$ cat config.mk
export PLATFORM = ihp-sg13g2
export DESIGN_NAME = irq_timer_flat
export DESIGN_NICKNAME = d
export VERILOG_FILES = /design/src/rtl/irq_timer_if.sv /design/src/rtl/irq_timer.sv /design/src/flat_wrapper.sv
export SDC_FILE = /design/constraint.sdc
export NUM_CORES = 1
export LEC_CHECK = 0
export BUFFER_PORTS_ARGS = -buffer_cell sg13g2_buf_2
export CORE_MARGIN = 17
export CORE_UTILIZATION = 58
export CTS_CLUSTER_SIZE = 8
export DETAILED_ROUTE_END_ITERATION = 10
export PLACE_DENSITY_LB_ADDON = 0.1
export RECOVER_POWER = 100
export SLEW_MARGIN = 0
export SYNTH_ARGS = -nofsm -noshare
export SYNTH_HDL_FRONTEND = slang
export SYNTH_SLANG_ARGS = --single-unit
export TNS_END_PERCENT = 1
$ cat constraint.sdc
create_clock -name clk -period 1.6 [get_ports clk]
set_clock_uncertainty 0.05 [all_clocks]
set_input_delay 0.08 -clock clk [delete_from_list [all_inputs] [get_ports clk]]
set_output_delay 0.08 -clock clk [all_outputs]
set_load 0.01 [all_outputs]
$ cat src/rtl/irq_timer_if.sv
// Register bus between a CPU-side master and the irq_timer slave.
// The master drives the word select, write strobe and write data. The timer
// returns combinational read data and a level-sensitive interrupt request.
interface irq_timer_if;
  logic [1:0]  addr;
  logic        we;
  logic [31:0] wd;
  logic [31:0] rd;
  logic        irq;

  modport master (
    output addr,
    output we,
    output wd,
    input  rd,
    input  irq
  );

  modport slave (
    input  addr,
    input  we,
    input  wd,
    output rd,
    output irq
  );
endinterface

$ cat src/rtl/irq_timer.sv
// Programmable down-counting interrupt timer.
// Register map:
//   word 0 = CTRL   (bit 0 EN, bits 2:1 MODE, bit 3 IM)
//   word 1 = PRESET
//   word 2 = COUNT  (read-only)
//   word 3 = reserved, reads as zero
// MODE 01 reloads the counter from PRESET after every interrupt.
// Every other MODE value behaves as one-shot, and one-shot clears EN once the
// interrupt fires. A CPU write to CTRL or PRESET always returns the sequencer
// to IDLE and drops a pending interrupt. That write overrides whatever the
// sequencer would otherwise have done on the same edge.
module irq_timer (
  input  logic        clk,
  input  logic        reset,
  irq_timer_if.slave  bus
);

  typedef enum logic [1:0] {
    IDLE = 2'd0,
    LOAD = 2'd1,
    CNT  = 2'd2,
    INT  = 2'd3
  } state_e;

  localparam logic [1:0] ADDR_CTRL   = 2'd0;
  localparam logic [1:0] ADDR_PRESET = 2'd1;
  localparam logic [1:0] ADDR_COUNT  = 2'd2;
  localparam logic [1:0] MODE_RELOAD = 2'b01;

  state_e      state_q, state_d;
  logic [3:0]  ctrl_q, ctrl_d;
  logic [31:0] preset_q, preset_d;
  logic [31:0] count_q, count_d;
  logic        irqf_q, irqf_d;

  logic        wrCtrl;
  logic        wrPreset;
  logic        cpuWrite;
  logic        enable;
  logic        reloadMode;
  logic        countExpiring;

  // Decode the CPU write strobes and control fields.
  // A COUNT of 0 or 1 both mean "expire this edge", so that PRESET=0 acts like PRESET=1.
  always_comb begin
    wrCtrl        = bus.we && (bus.addr == ADDR_CTRL);
    wrPreset      = bus.we && (bus.addr == ADDR_PRESET);
    cpuWrite      = wrCtrl || wrPreset;
    enable        = ctrl_q[0];
    reloadMode    = (ctrl_q[2:1] == MODE_RELOAD);
    countExpiring = (count_q <= 32'd1);
  end

  // State register plus the programmer-visible registers; reset clears everything at once.
  always_ff @(posedge clk or negedge reset) begin
    if (!reset) begin
      state_q  <= IDLE;
      ctrl_q   <= 4'd0;
      preset_q <= 32'd0;
      count_q  <= 32'd0;
      irqf_q   <= 1'b0;
    end else begin
      state_q  <= state_d;
      ctrl_q   <= ctrl_d;
      preset_q <= preset_d;
      count_q  <= count_d;
      irqf_q   <= irqf_d;
    end
  end

  // Next-state logic; any CTRL/PRESET write forces the sequencer back to IDLE.
  always_comb begin
    state_d = state_q;
    case (state_q)
      IDLE: begin
        if (enable) begin
          state_d = LOAD;
        end
      end
      LOAD: begin
        state_d = CNT;
      end
      CNT: begin
        if (!enable) begin
          state_d = IDLE;
        end else if (countExpiring) begin
          state_d = INT;
        end
      end
      INT: begin
        state_d = IDLE;
      end
      default: begin
        state_d = IDLE;
      end
    endcase
    if (cpuWrite) begin
      state_d = IDLE;
    end
  end

  // Register updates per state; CPU writes are applied last so they win over the sequencer.
  always_comb begin
    ctrl_d   = ctrl_q;
    preset_d = preset_q;
    count_d  = count_q;
    irqf_d   = irqf_q;
    case (state_q)
      LOAD: begin
        count_d = preset_q;
      end
      CNT: begin
        if (enable) begin
          if (countExpiring) begin
            count_d = 32'd0;
            irqf_d  = 1'b1;
          end else begin
            count_d = count_q - 32'd1;
          end
        end
      end
      INT: begin
        if (reloadMode) begin
          irqf_d = 1'b0;
        end else begin
          ctrl_d[0] = 1'b0;
        end
      end
      default: begin
      end
    endcase
    if (wrCtrl) begin
      ctrl_d = bus.wd[3:0];
      irqf_d = 1'b0;
    end
    if (wrPreset) begin
      preset_d = bus.wd;
      irqf_d   = 1'b0;
    end
  end

  // Read mux and masked interrupt output, both purely combinational.
  always_comb begin
    case (bus.addr)
      ADDR_CTRL:   bus.rd = {28'd0, ctrl_q};
      ADDR_PRESET: bus.rd = preset_q;
      ADDR_COUNT:  bus.rd = count_q;
      default:     bus.rd = 32'd0;
    endcase
    bus.irq = irqf_q && ctrl_q[3];
  end

endmodule
$ cat src/flat_wrapper.sv
// flat-port wrapper written by rule: the top's interface ports become plain ports
module irq_timer_flat 
  (clk, reset, bus_addr, bus_we, bus_wd, bus_rd, bus_irq);
  irq_timer_if bus_i ();
  input  logic clk;
  input  logic reset;
  input wire logic [$bits(bus_i.addr)-1:0] bus_addr;
  input wire logic [$bits(bus_i.we)-1:0] bus_we;
  input wire logic [$bits(bus_i.wd)-1:0] bus_wd;
  output wire logic [$bits(bus_i.rd)-1:0] bus_rd;
  output wire logic [$bits(bus_i.irq)-1:0] bus_irq;
  assign bus_i.addr = bus_addr;
  assign bus_i.we = bus_we;
  assign bus_i.wd = bus_wd;
  assign bus_rd = bus_i.rd;
  assign bus_irq = bus_i.irq;
  irq_timer u_core (.clk(clk), .reset(reset), .bus(bus_i));
endmodule
* Word-level counts from Yosys, hierarchy flattened
Index checks and enable logic that the tools add are counted.
Widths: inputs -> output; s select.
** Operators by class
- Muxes and demuxes :: 18
- Magnitude comparators :: 1
- Equality and inequality tests :: 13
- Add/subtract/negate cells :: 1
- Reduce and logical (&&, ||, !) cells :: 13
** Operators by type and width (count)
- $pmux 32 s3 :: 1
- $mux 32 :: 2
- $pmux 32 s2 :: 1
- $le 32x1->1 const B :: 1
- $sub 32x1->32 const B :: 1
- $ne 4x1->1 const B :: 3
- $mux 1 :: 8
- $mux 2 :: 4
- $pmux 2 s4 :: 1
- $eq 2x1->1 const B :: 3
- $eq 2x2->1 const B :: 3
- $reduce_and 2->1 :: 3
- $logic_not 2->1 :: 2
- $ne 2x1->1 const B :: 2
- $ne 4x4->1 const B :: 1
- $reduce_and 4->1 :: 1
- $reduce_bool 2->1 :: 2
- $reduce_bool 4->1 :: 1
- $logic_and 1x1->1 :: 3
- $ne 3x1->1 const B :: 1
- $pmux 1 s2 :: 1
- $logic_or 1x1->1 :: 1
** Storage, ports and cells
- Input port bits :: 37
- Flip-flop bits (word level) :: 71
- Output and inout port bits :: 33
- Word-level logic and storage cells :: 52

* Longest topological paths before layout
Gate-level depths: netlist (run 1).
- Depth in word-level cells :: 6
- Mapped depth :: 9
- Gate-level depth less buffers :: 5

* Worst setup path before layout (run 1)
No wires, ideal clock.
- Kind :: reg2reg
- Start point :: register u_core.count_q[5]
- End point :: register u_core.count_q[28]
- Buffers on the path :: 2
- Library setup time :: 138 ps
- Stages on the path, launching flop included :: 8
- Period minus slack after synthesis :: 1310 ps
- Data required time :: 1412 ps
- Arrival :: 1122 ps
- Slack :: 290 ps
- Cell sequence :: dfrbpq_1 > buf_8 > nor4_2 > and3_2 > and4_1 > buf_8 > o21ai_1 > a221oi_1
** On the way
- Longest elaborated chain between the ends :: 4
- Elaborated cells between the ends (all ways) :: 5
- Classes of those cells :: add/sub (1); order compare (1); mux (3)
** RTL lines
- start: declaration :: line irq_timer.sv:33 : logic [31:0] count_q, count_d;
- start signal: assignment :: line irq_timer.sv:66 : count_q <= count_d;
- $sub 32x1->32 / $le 32x1->1 (equally long branches) :: line irq_timer.sv:118, irq_timer.sv:51
- $mux 32 (*) :: line irq_timer.sv:114 : if (countExpiring) begin
- $mux 32 (*) :: line irq_timer.sv:113 : if (enable) begin
- $pmux 32 s2 (*) :: line irq_timer.sv:108 : case (state_q)
Every way passes the cells marked *; elsewhere a longest branch is shown, timed or not. The select of a mux whose other input is x is not followed.
A chain may end at the register's enable or synchronous reset.

* Worst setup path after layout (run 1)
- Start point :: input port bus_addr[1]
- End point :: output port bus_rd[14]
** On the way
- Longest elaborated chain between the ends :: 2
- Elaborated cells between the ends (all ways) :: 4
- Classes of those cells :: eq/ne (2); mux (1); reduce/logical (1)
** RTL lines
- start: declaration :: line flat_wrapper.sv:7 : input wire logic [$bits(bus_i.addr)-1:0] bus_addr;
- $eq 2x2->1 (tied with other cells) :: line irq_timer.sv:144 : case (bus.addr)
- $pmux 32 s3 (*) :: line irq_timer.sv:144
- end: declaration :: line flat_wrapper.sv:10 : output wire logic [$bits(bus_i.rd)-1:0] bus_rd;
Every way passes the cells marked *; elsewhere a longest branch is shown, timed or not.

==> results.py, run 1 <==
metrics = {
    "worst_hold_path": {
        "worst_hold_path_type": "in2reg",
    },
    "routing": {
        "first_iter_violations": 438,
        "dr.pass1.iters": 6,
        "number_of_remaining_drc_errors": 0,
        "routed_wl_mm": 16.2,
        "wire_per_inst_microns": 26.5,
        "drt.antenna.violating_nets": 0,
        "route.detailed.vias_per_inst": 6.71,
        "via_count": 4095,
    },
    "synthesis": {
        "synth_top_cell_by_area": "sg13g2_dfrbpq_1",
        "syn_area_per_cell_sq_um": 16.1,
        "syn_nets": 506,
        "most_used_flip_flop_cell_after_synthesis": "sg13g2_dfrbpq_1",
        "synth_cell_type_count": 30,
        "post_synthesis_cells": 469,
        "total_standard_cell_area_after_synthesis_sq_um": 7550,
        "ys.warnings.count": 1,
        "ys_seq_area_frac": 0.461,
        "yosys-top-cells-count": "71 x sg13g2_dfrbpq_1, 50 x sg13g2_a22oi_1, 42 x sg13g2_inv_1, 37 x sg13g2_mux2_1",
        "synth.ff_latch_count": 71,
        "synth.top_cells.by_area": "sg13g2_dfrbpq_1 46%, sg13g2_mux2_1 8.9%, sg13g2_a22oi_1 7.2%",
        "synthDominantCellAreaShare": 0.461,
        "post-synth-top-count-cell": "sg13g2_dfrbpq_1",
    },
    "clocking": {
        "tritoncts_clock_tree": "done",
        "path_clk_slew_ps": 30,
        "cts_max_path_buffers": 2,
        "clock_latency_ps": 330,
        "cts_root_buffer": "sg13g2_buf_4",
        "cts_buffers": 17,
        "clock_sinks": 71,
        "htree_levels": 4,
    },
    "finish": {
        "multi_input_area_sq_um": 3370,
        "drive_gt1_frac": 0.105,
        "num-fill-cells": 576,
        "layout.area.seq_sq_um": 3480,
        "areaGrowthSynthToFinish_pct": 20.5,
        "antennaDiodeCount": 0,
        "finalNetCount": 640,
        "finish.instance_area_sq_um": 9100,
    },
    "grt": {
        "globalRoute.totalOverflow": 0,
        "first_pass_grt_wire_length_mm": 26.3,
        "grt_pass1_vias": 4110,
        "grt_antenna_before_repair": 0,
        "grt_start_max_net_pins": 17,
        "grt_usage": 0.104,
    },
    "timing": {
        "drv_fanout": 1,
        "slew_violations": 0,
        "endpoints_failing_hold": 0,
        "rsz0062_at_grt": "no",
        "tightest_slew_ps": 269,
        "timing.final.ws_setup_ps": 88.5,
        "fin_setup_tns_ps": 0,
        "layout_worst_path_cycle_share": 0.945,
        "period_minus_slack_ps": 1510,
        "timing.final.setup_violations": 0,
        "max_freq_mhz": 662,
        "max_slew_margin": 0.893,
    },
    "power": {
        "power.sequential.fraction": 0.571,
        "power.share.combinational": 0.229,
        "p_leak_nw": 274,
        "total_net_switching_power_w": 0.00175,
        "sw_frac": 0.276,
        "p_per_area_nw_per_um2": 696,
        "cell_internal_pwr_w": 0.00458,
        "power.ir.vdd_worst_v": 0.00712,
        "clock_group_share_of_total_power": 0.200,
    },
    "setup_path": {
        "worst_ep_arrival_time_ps": 1380,
        "critPathRequiredTime_ps": 1470,
        "crit_type": "in2out",
        "crit_path_end_kind": "output pin",
        "worst-path-max-fanout": 8,
        "startpoint_type": "input port",
    },
    "place": {
        "final_weighted_congestion_of_routability_driven_global_placement": 0.499,
        "dpl_cell_area_sq_um": 8170,
        "place.detailed.hpwl_mm": 12.2,
        "buffers_on_ports": 69,
        "detailedPlace.worstSlack_ps": 222,
    },
    "die": {
        "start_util": 0.606,
        "num_io_pins": 70,
        "tap_cells": 0,
        "die_area_sq_um": 21900,
        "fp.dieH_microns": 148,
        "num_rows": 29,
        "core-area_sq_um": 12500,
        "die_width_microns": 148,
    },
    "outcome": {
        "violations": "max-fanout violations",
        "outcome": "finished with violations",
    },
    "job": {
        "maxCapViolations": 0,
    },
}
==> registers in the layout, indices dropped and copies added (netlist names) <==
signal	cells
u_core.count_q	32
u_core.preset_q	32
u_core.ctrl_q	4
u_core.state_q	2
u_core.irqf_q	1
==> worst paths after layout <==
check / from / cells past startpoint / endpoint / slack [ps]
setup / recovery: bus_addr[1] / 8 / bus_rd[14] / 90
hold / removal: bus_addr[0] / 4 / u_core.ctrl_q[0]$_DFFE_PN0P_ / 60
setup reg to reg: u_core.count_q[2]$_DFFE_PN0P_ / 6 / u_core.count_q[14]$_DFFE_PN0P_ / 110
hold reg to reg: u_core.irqf_q$_DFFE_PN0P_ / 2 / u_core.irqf_q$_DFFE_PN0P_ / 270
max in group asynchronous: reset / 4 / u_core.preset_q[22]$_DFFE_PN0P_ / 590
min in group asynchronous: reset / 2 / u_core.preset_q[7]$_DFFE_PN0P_ / 350
==> repair_timing <==
item,in CTS,in global routing
setup buffers,0,0
gates resized for setup,0,1
setup endpoints to repair,0,8
hold buffers,35,0
endpoints found under the hold margin,40,0
==> through the flow <==
step	cells	power (W)	hold slack (ps)	util
6_report	610	0.00633	61.9	0.730
5_1_grt	610	0.00667	71.4	0.730
4_1_cts	610	0.00637	35.0	0.737
3_5_place_dp	549	0.00504	214	0.655
3_3_place_gp	549	0.00498	207	0.655
2_1_floorplan	469	0.00459	126	-
==> critical path, cell delays in order <==
cell,delay (ps)
sg13g2_dlygate4sd3_1,360
sg13g2_buf_2,100
sg13g2_nor2b_1,170
sg13g2_buf_1,230
sg13g2_buf_1,200
sg13g2_a22oi_1,100
sg13g2_inv_1,50
sg13g2_buf_1,90
==> final cells by class <==
class | count | area share
clock buffer | 17 | 0.0431
clock inverter | 9 | 0.00538
inverter | 42 | 0.0251
multi-input combinational | 307 | 0.370
sequential | 71 | 0.382
timing repair buffer | 164 | 0.174
==> logic make-up after synthesis <==
| kind of cell | Yosys count | share of synthesized area |
|---|---|---|
| mux | 37 | 0.0889 |
| flops | 71 | 0.461 |
| buf+inv | 91 | 0.0923 |
| simple gates | 165 | 0.215 |
| compound gates | 105 | 0.143 |
==> power by group through the flow <==
stage | Clock [W] | Combinational (W) | Sequential (W)
2_1_floorplan | 0 | 0.00121 | 0.00338
3_3_place_gp | 0 | 0.00137 | 0.00361
3_5_place_dp | 0 | 0.00141 | 0.00363
4_1_cts | 0.00128 | 0.00148 | 0.00361
5_1_grt | 0.00136 | 0.00162 | 0.00369
6_report | 0.00127 | 0.00145 | 0.00362
==> layer usage <==
metal / wire (microns) / vias up / global-route usage
Metal1: - / 2003 / -
Metal4: 1020 / 6 / 0.00188
Metal3: 7040 / 204 / 0.157
Metal5: 31 / - / 0
Metal2: 8090 / 1882 / 0.269
==> cell usage in the layout (no fill, tap or decap), drive strengths merged, types with 5 or more instances in the layout <==
| cell | count |
|---|---|
| nor2 | 18 |
| or4 | 5 |
| dfrbpq | 71 |
| or2 | 5 |
| nor4 | 15 |
| nand3b | 10 |
| and3 | 8 |
| dlygate4sd3 | 35 |
| o21ai | 31 |
| a21oi | 16 |
| buf | 146 |
| a221oi | 6 |
| inv | 51 |
| mux2 | 37 |
| nor2b | 12 |
| and2 | 8 |
| nor3 | 9 |
| a22oi | 50 |
| nand3 | 31 |
| nand2 | 25 |
| nand4 | 12 |
No activity file was read; power rests on OpenSTA's default activity.
==> run 2: changes to the inputs <==
CORE_UTILIZATION = 52   (was 58)
clock period = 1.3 ns   (was 1.6 ns; I/O delays follow)
==> run 2 against run 1 <==
  * The flow still finishes with violations (max-fanout violations)
  * Non-clock buffer count grew 49
  * Sequential cell count is the same
  * Clock power grew 24%
  * Sequential power grew 18%
  * Die area grew 8.8%
  * Combinational power grew 57%
  * Critical path depth shrank 1
  * Critical endpoint is now u_core.irqf_q$_DFFE_PN0P_
  * Largest power group unchanged
==> results.py, run 2 (synthesis gave the netlist of run 1 again) <==
metrics = {
    "outcome": {
        "outcome": "finished with violations",
        "violations": "max-fanout violations",
    },
    "timing": {
        "layout_worst_path_cycle_share": 0.988,
        "endpoints_failing_hold": 0,
        "max_slew_margin": 0.889,
        "timing.final.setup_violations": 0,
        "drv_fanout": 1,
        "max_freq_mhz": 779,
        "tightest_slew_ps": 278,
        "slew_violations": 0,
        "rsz0062_at_grt": "yes",
        "timing.final.ws_setup_ps": 15.7,
        "hold-worst-slack_ps": 23.7,
        "period_minus_slack_ps": 1280,
    },
    "routing": {
        "via_count": 4077,
        "route.detailed.vias_per_inst": 6.19,
        "number_of_remaining_drc_errors": 0,
        "dr.pass1.iters": 4,
        "first_iter_violations": 235,
        "wire_per_inst_microns": 25.6,
        "drt.antenna.violating_nets": 0,
        "route.layer.metal2.wl_mm": 8.75,
        "routed_wl_mm": 16.9,
        "metal4_length_microns": 459,
        "metal3WireLength_mm": 7.66,
    },
    "grt": {
        "grt_start_max_net_pins": 17,
        "globalRoute.totalOverflow": 0,
        "grt_usage": 0.0978,
        "grt_pass1_vias": 4185,
        "first_pass_grt_wire_length_mm": 26.9,
        "grt_antenna_before_repair": 0,
    },
    "clocking": {
        "cts_root_buffer": "sg13g2_buf_4",
        "clock_sinks": 71,
        "clock_latency_ps": 340,
        "path_clk_slew_ps": 30,
        "tritoncts_clock_tree": "done",
        "cts_buffers": 17,
        "cts_max_path_buffers": 2,
        "htree_levels": 4,
    },
    "die": {
        "die_area_sq_um": 23900,
        "fp.dieH_microns": 155,
        "start_util": 0.537,
        "core-area_sq_um": 14100,
        "die_width_microns": 155,
        "tap_cells": 0,
        "num_rows": 31,
        "num_io_pins": 70,
    },
    "finish": {
        "leading_cell_types_in_the_layout_fill_and_taps_excluded": "112 x sg13g2_buf_1, 68 x sg13g2_dfrbpq_1, 62 x sg13g2_buf_2, 51 x sg13g2_inv_1, 50 x sg13g2_a22oi_1",
        "num-fill-cells": 682,
        "finalCoreUtilization": 0.686,
        "biggestRegsByFlops": "u_core.count_q x32, u_core.preset_q x32, u_core.ctrl_q x4",
        "finalNetCount": 689,
        "layout.area.seq_sq_um": 3480,
        "multi_input_area_sq_um": 3480,
        "finish.instance_area_sq_um": 9650,
        "final_common_cell": "sg13g2_buf_1",
        "antennaDiodeCount": 0,
        "areaGrowthSynthToFinish_pct": 27.7,
        "drive_gt1_frac": 0.161,
    },
    "place": {
        "detailedPlace.worstSlack_ps": -29.7,
        "place.detailed.hpwl_mm": 12.6,
        "buffers_on_ports": 69,
        "final_weighted_congestion_of_routability_driven_global_placement": 0.500,
        "dpl_cell_area_sq_um": 8510,
    },
    "worst_hold_path": {
        "worst_hold_path_type": "in2reg",
    },
    "setup_path": {
        "crit_path_end_kind": "register",
        "crit_type": "reg2reg",
        "worstReg2RegStart": "u_core.count_q[7]$_DFFE_PN0P_",
        "critPathRequiredTime_ps": 1450,
        "worst_ep_arrival_time_ps": 1430,
        "worst-path-max-fanout": 8,
        "startpoint_type": "register",
        "timing.reg2reg.worst_path_depth": 7,
        "reg2reg_to": "u_core.irqf_q$_DFFE_PN0P_",
        "cp-endpoint": "u_core.irqf_q$_DFFE_PN0P_",
        "r2r_slack_ps": 20,
        "crit_path_start": "u_core.count_q[7]$_DFFE_PN0P_",
    },
    "power": {
        "p_per_area_nw_per_um2": 844,
        "p_leak_nw": 341,
        "power.ir.vdd_worst_v": 0.0187,
    },
    "job": {
        "maxCapViolations": 0,
    },
}
-- run 2: stage by stage --
| stage | setup TNS, ps | std cells | power, W |
|---|---|---|---|
| floorplan | 0 | 469 | 0.00565 |
| global placement | 0 | 588 | 0.00635 |
| detailed placement | -89.5 | 588 | 0.00640 |
| CTS | -19.0 | 648 | 0.00807 |
| global route | -1230 | 659 | 0.00860 |
| finish | 0 | 659 | 0.00814 |
-- run 2: where the power goes --
part           internal [W]  total [W]  switching, W
Combinational      0.000996    0.00228       0.00129
Clock              0.000949    0.00158      0.000632
Sequential          0.00389    0.00428      0.000381
Total               0.00584    0.00814       0.00230
-- run 2: final cells by class --
| class | count | share of cell area |
|---|---|---|
| sequential | 71 | 0.361 |
| inverter | 42 | 0.0237 |
| timing repair buffer | 213 | 0.209 |
| multi-input combinational | 307 | 0.361 |
| clock inverter | 9 | 0.00508 |
| clock buffer | 17 | 0.0406 |
-- run 2: worst max-delay path, cell delays in order, from the launching register on --
cell and delay, ps:
sg13g2_dfrbpq_2 190, sg13g2_nor4_2 150, sg13g2_buf_2 130, sg13g2_and3_2 150, sg13g2_nand3_1 100, sg13g2_buf_4 120
sg13g2_nand2b_1 100, sg13g2_a221oi_1 140
-- run 2: what timing repair did --
item                                    CTS  global route
hold buffers                             34             0
gates resized for setup                   4            15
setup buffers                             0            11
endpoints found under the hold margin    38             0
endpoints found under the setup margin   10            34
pin swaps                                 1            19
-- run 2: worst min-delay path by stage --
stage	startpoint	endpoint	slack, ps	depth (start not counted)
after global placement	bus_wd[0]	u_core.ctrl_q[0]$_DFFE_PN0P_	180	3
after CTS	bus_addr[0]	u_core.ctrl_q[0]$_DFFE_PN0P_	20	4
after detailed placement	bus_wd[0]	u_core.ctrl_q[0]$_DFFE_PN0P_	190	3
after floorplan	reset	u_core.count_q[0]$_DFFE_PN0P_	110	0
final	bus_addr[0]	u_core.ctrl_q[0]$_DFFE_PN0P_	20	4
after global routing	bus_addr[0]	u_core.ctrl_q[0]$_DFFE_PN0P_	10	4
-- run 2: metal layers --
| layer | vias to the layer above | track usage | share of wire |
|---|---|---|---|
| Metal2 | 1874 | 0.245 | 0.52 |
| Metal4 | 0 | 0.000956 | 0.027 |
| Metal3 | 93 | 0.156 | 0.45 |
| Metal1 | 2110 | - | - |
| Metal5 | - | 0 | 0 |
==> run 3: changes to the inputs <==
CORE_ASPECT_RATIO = 0.5   (was default)
==> run 3 against run 2 <==
  * The flow finishes with violations (max-fanout violations, negative setup slack)
  * Via count is 0.27% lower
  * Global-route usage decreased by 0.099 points
  * Clock power is 67% higher
  * Worst setup slack worse by 29 ps
  * Die area is 2.1% higher
  * Utilization grew 2.2 points
  * Sequential cell count unchanged
  * Clock-buffer cell count unchanged
  * Cell count is 0.30% higher
  * Total power increased by 14%
  * Register-to-register slack lost 30 ps
  * Critical path depth up 1
  * Critical path type unchanged
==> results.py, run 3 (synthesis gave the netlist of run 1 again) <==
metrics = {
    "outcome": {
        "outcome": "finished with violations",
        "violations": "max-fanout violations, negative setup slack",
    },
    "setup_path": {
        "crit_type": "reg2reg",
        "worst-path-buf-inv": 3,
        "critPathRequiredTime_ps": 1420,
        "r2r_slack_ps": -10,
        "critical_path.max_stage_delay_ps": 200,
        "reg2reg_to": "u_core.count_q[16]$_DFFE_PN0P_",
        "crit_path_start": "u_core.count_q[1]$_DFFE_PN0P_",
        "worstReg2RegStart": "u_core.count_q[1]$_DFFE_PN0P_",
        "startpoint_type": "register",
        "worst_ep_arrival_time_ps": 1440,
        "crit_path_end_kind": "register",
        "timing.reg2reg.worst_path_depth": 8,
        "critical_path_cell_count": 8,
        "critical_path.slowest_cell": "sg13g2_dfrbpq_1",
        "worst-path-max-fanout": 8,
        "path_cells": "nor4_2, buf_1, nand4_1, buf_2, buf_4, nand3b_1, a21o_1, a22oi_1",
        "crit_family": "simple AND/OR/NAND/NOR gates",
    },
    "timing": {
        "drv_fanout": 1,
        "period_minus_slack_ps": 1310,
        "timing.final.ws_setup_ps": -13.2,
        "max_slew_margin": 0.901,
        "timing.final.setup_violations": 2,
        "tightest_slew_ps": 249,
        "max_freq_mhz": 761,
        "slew_violations": 0,
        "endpoints_failing_hold": 0,
        "hold-worst-slack_ps": 76.4,
        "rsz0062_at_grt": "yes",
        "fin_setup_tns_ps": -23.2,
        "layout_worst_path_cycle_share": 1.01,
    },
    "finish": {
        "antennaDiodeCount": 0,
        "num-fill-cells": 709,
        "biggestRegsByFlops": "u_core.count_q x32, u_core.preset_q x32, u_core.ctrl_q x4",
        "leading_cell_types_in_the_layout_fill_and_taps_excluded": "106 x sg13g2_buf_1, 70 x sg13g2_dfrbpq_1, 69 x sg13g2_buf_2, 51 x sg13g2_inv_1, 50 x sg13g2_a22oi_1",
        "finalCoreUtilization": 0.708,
        "multi_input_area_sq_um": 3450,
        "final_common_cell": "sg13g2_buf_1",
        "drive_gt1_frac": 0.165,
        "areaGrowthSynthToFinish_pct": 32.5,
        "finalNetCount": 691,
        "layout.area.seq_sq_um": 3480,
    },
    "routing": {
        "first_iter_violations": 195,
        "via_count": 4066,
        "number_of_remaining_drc_errors": 0,
        "route.detailed.vias_per_inst": 6.15,
        "dr.pass1.iters": 4,
        "wire_per_inst_microns": 26.1,
        "drt.antenna.violating_nets": 0,
        "routed_wl_mm": 17.2,
    },
    "grt": {
        "grt_pass1_vias": 4321,
        "first_pass_grt_wire_length_mm": 27.1,
        "grt_antenna_before_repair": 0,
        "grt_start_max_net_pins": 17,
        "grt_usage": 0.0969,
        "globalRoute.totalOverflow": 0,
    },
    "worst_hold_path": {
        "worst_hold_path_type": "in2reg",
        "timing.hold.worst.start": "bus_addr[0]",
        "min_to": "u_core.ctrl_q[0]$_DFFE_PN0P_",
        "timing.hold.worst_path_depth": 4,
    },
    "power": {
        "power.ir.vdd_worst_v": 0.0263,
        "p_per_area_nw_per_um2": 926,
        "p_leak_nw": 326,
    },
    "clocking": {
        "clock_latency_ps": 300,
        "cts_root_buffer": "sg13g2_buf_8",
        "tritoncts_clock_tree": "done",
        "clock_sinks": 71,
        "cts_max_path_buffers": 2,
        "htree_levels": 4,
        "cts_buffers": 17,
        "path_clk_slew_ps": 30,
    },
    "die": {
        "tap_cells": 0,
        "num_rows": 22,
        "die_width_microns": 204,
        "fp.dieH_microns": 119,
        "start_util": 0.535,
        "num_io_pins": 70,
        "die_area_sq_um": 24400,
        "core-area_sq_um": 14100,
    },
    "job": {
        "maxCapViolations": 0,
    },
    "place": {
        "final_weighted_congestion_of_routability_driven_global_placement": 0.500,
        "detailedPlace.worstSlack_ps": -29.3,
        "place.detailed.hpwl_mm": 13.1,
        "buffers_on_ports": 69,
    },
}
[run 3: worst min-delay path: stages]
cell            delay (ps)
sg13g2_buf_2           100
sg13g2_nor2b_1         120
sg13g2_nand2_1          60
sg13g2_o21ai_1          40
[run 3: how the worst max path moves through the flow]
stage | endpoint | slack (ps)
after global routing | u_core.count_q[16]$_DFFE_PN0P_ | -80
after detailed placement | u_core.count_q[9]$_DFFE_PN0P_ | -30
final | u_core.count_q[16]$_DFFE_PN0P_ | -10
after floorplan | u_core.count_q[28]$_DFFE_PN0P_ | 3
after global placement | u_core.count_q[17]$_DFFE_PN0P_ | -5
after CTS | u_core.irqf_q$_DFFE_PN0P_ | 4
[run 3: power by group]
part           switching [W]  internal [W]  total (W)
registers           0.000366       0.00389    0.00426
clock network       0.000784       0.00186    0.00264
logic                0.00132       0.00105    0.00237
total                0.00247       0.00680    0.00927
[run 3: layout make-up]
class | instances | area share
clock inverter | 9 | 0.00489
clock buffer | 17 | 0.0749
inverter | 42 | 0.0228
timing repair buffer | 215 | 0.205
sequential | 71 | 0.348
multi-input combinational | 307 | 0.344
[run 3: per-stage QoR]
stage	instances	area [sq um]	power [W]
after floorplan	469	7550	0.00565
after global placement	592	8590	0.00645
after detailed placement	592	8590	0.00648
after CTS	653	9990	0.00924
after global routing	661	10000	0.00972
final	661	10000	0.00927
[run 3: timing repair]
item                                   in CTS  in global routing
pin swaps                                   1                  7
setup endpoints to repair                  24                 32
setup buffers                               1                  8
hold buffers                               34                  0
gates resized for setup                     6                  6
cloned                                      0                  0
endpoints found under the hold margin      38                  0
[run 3: layer usage]
layer,wire [microns],vias up,GRT usage
Metal2,8120,1863,0.216
Metal1,-,2108,-
Metal4,379,0,0
Metal3,8730,95,0.176
Metal5,0,-,0
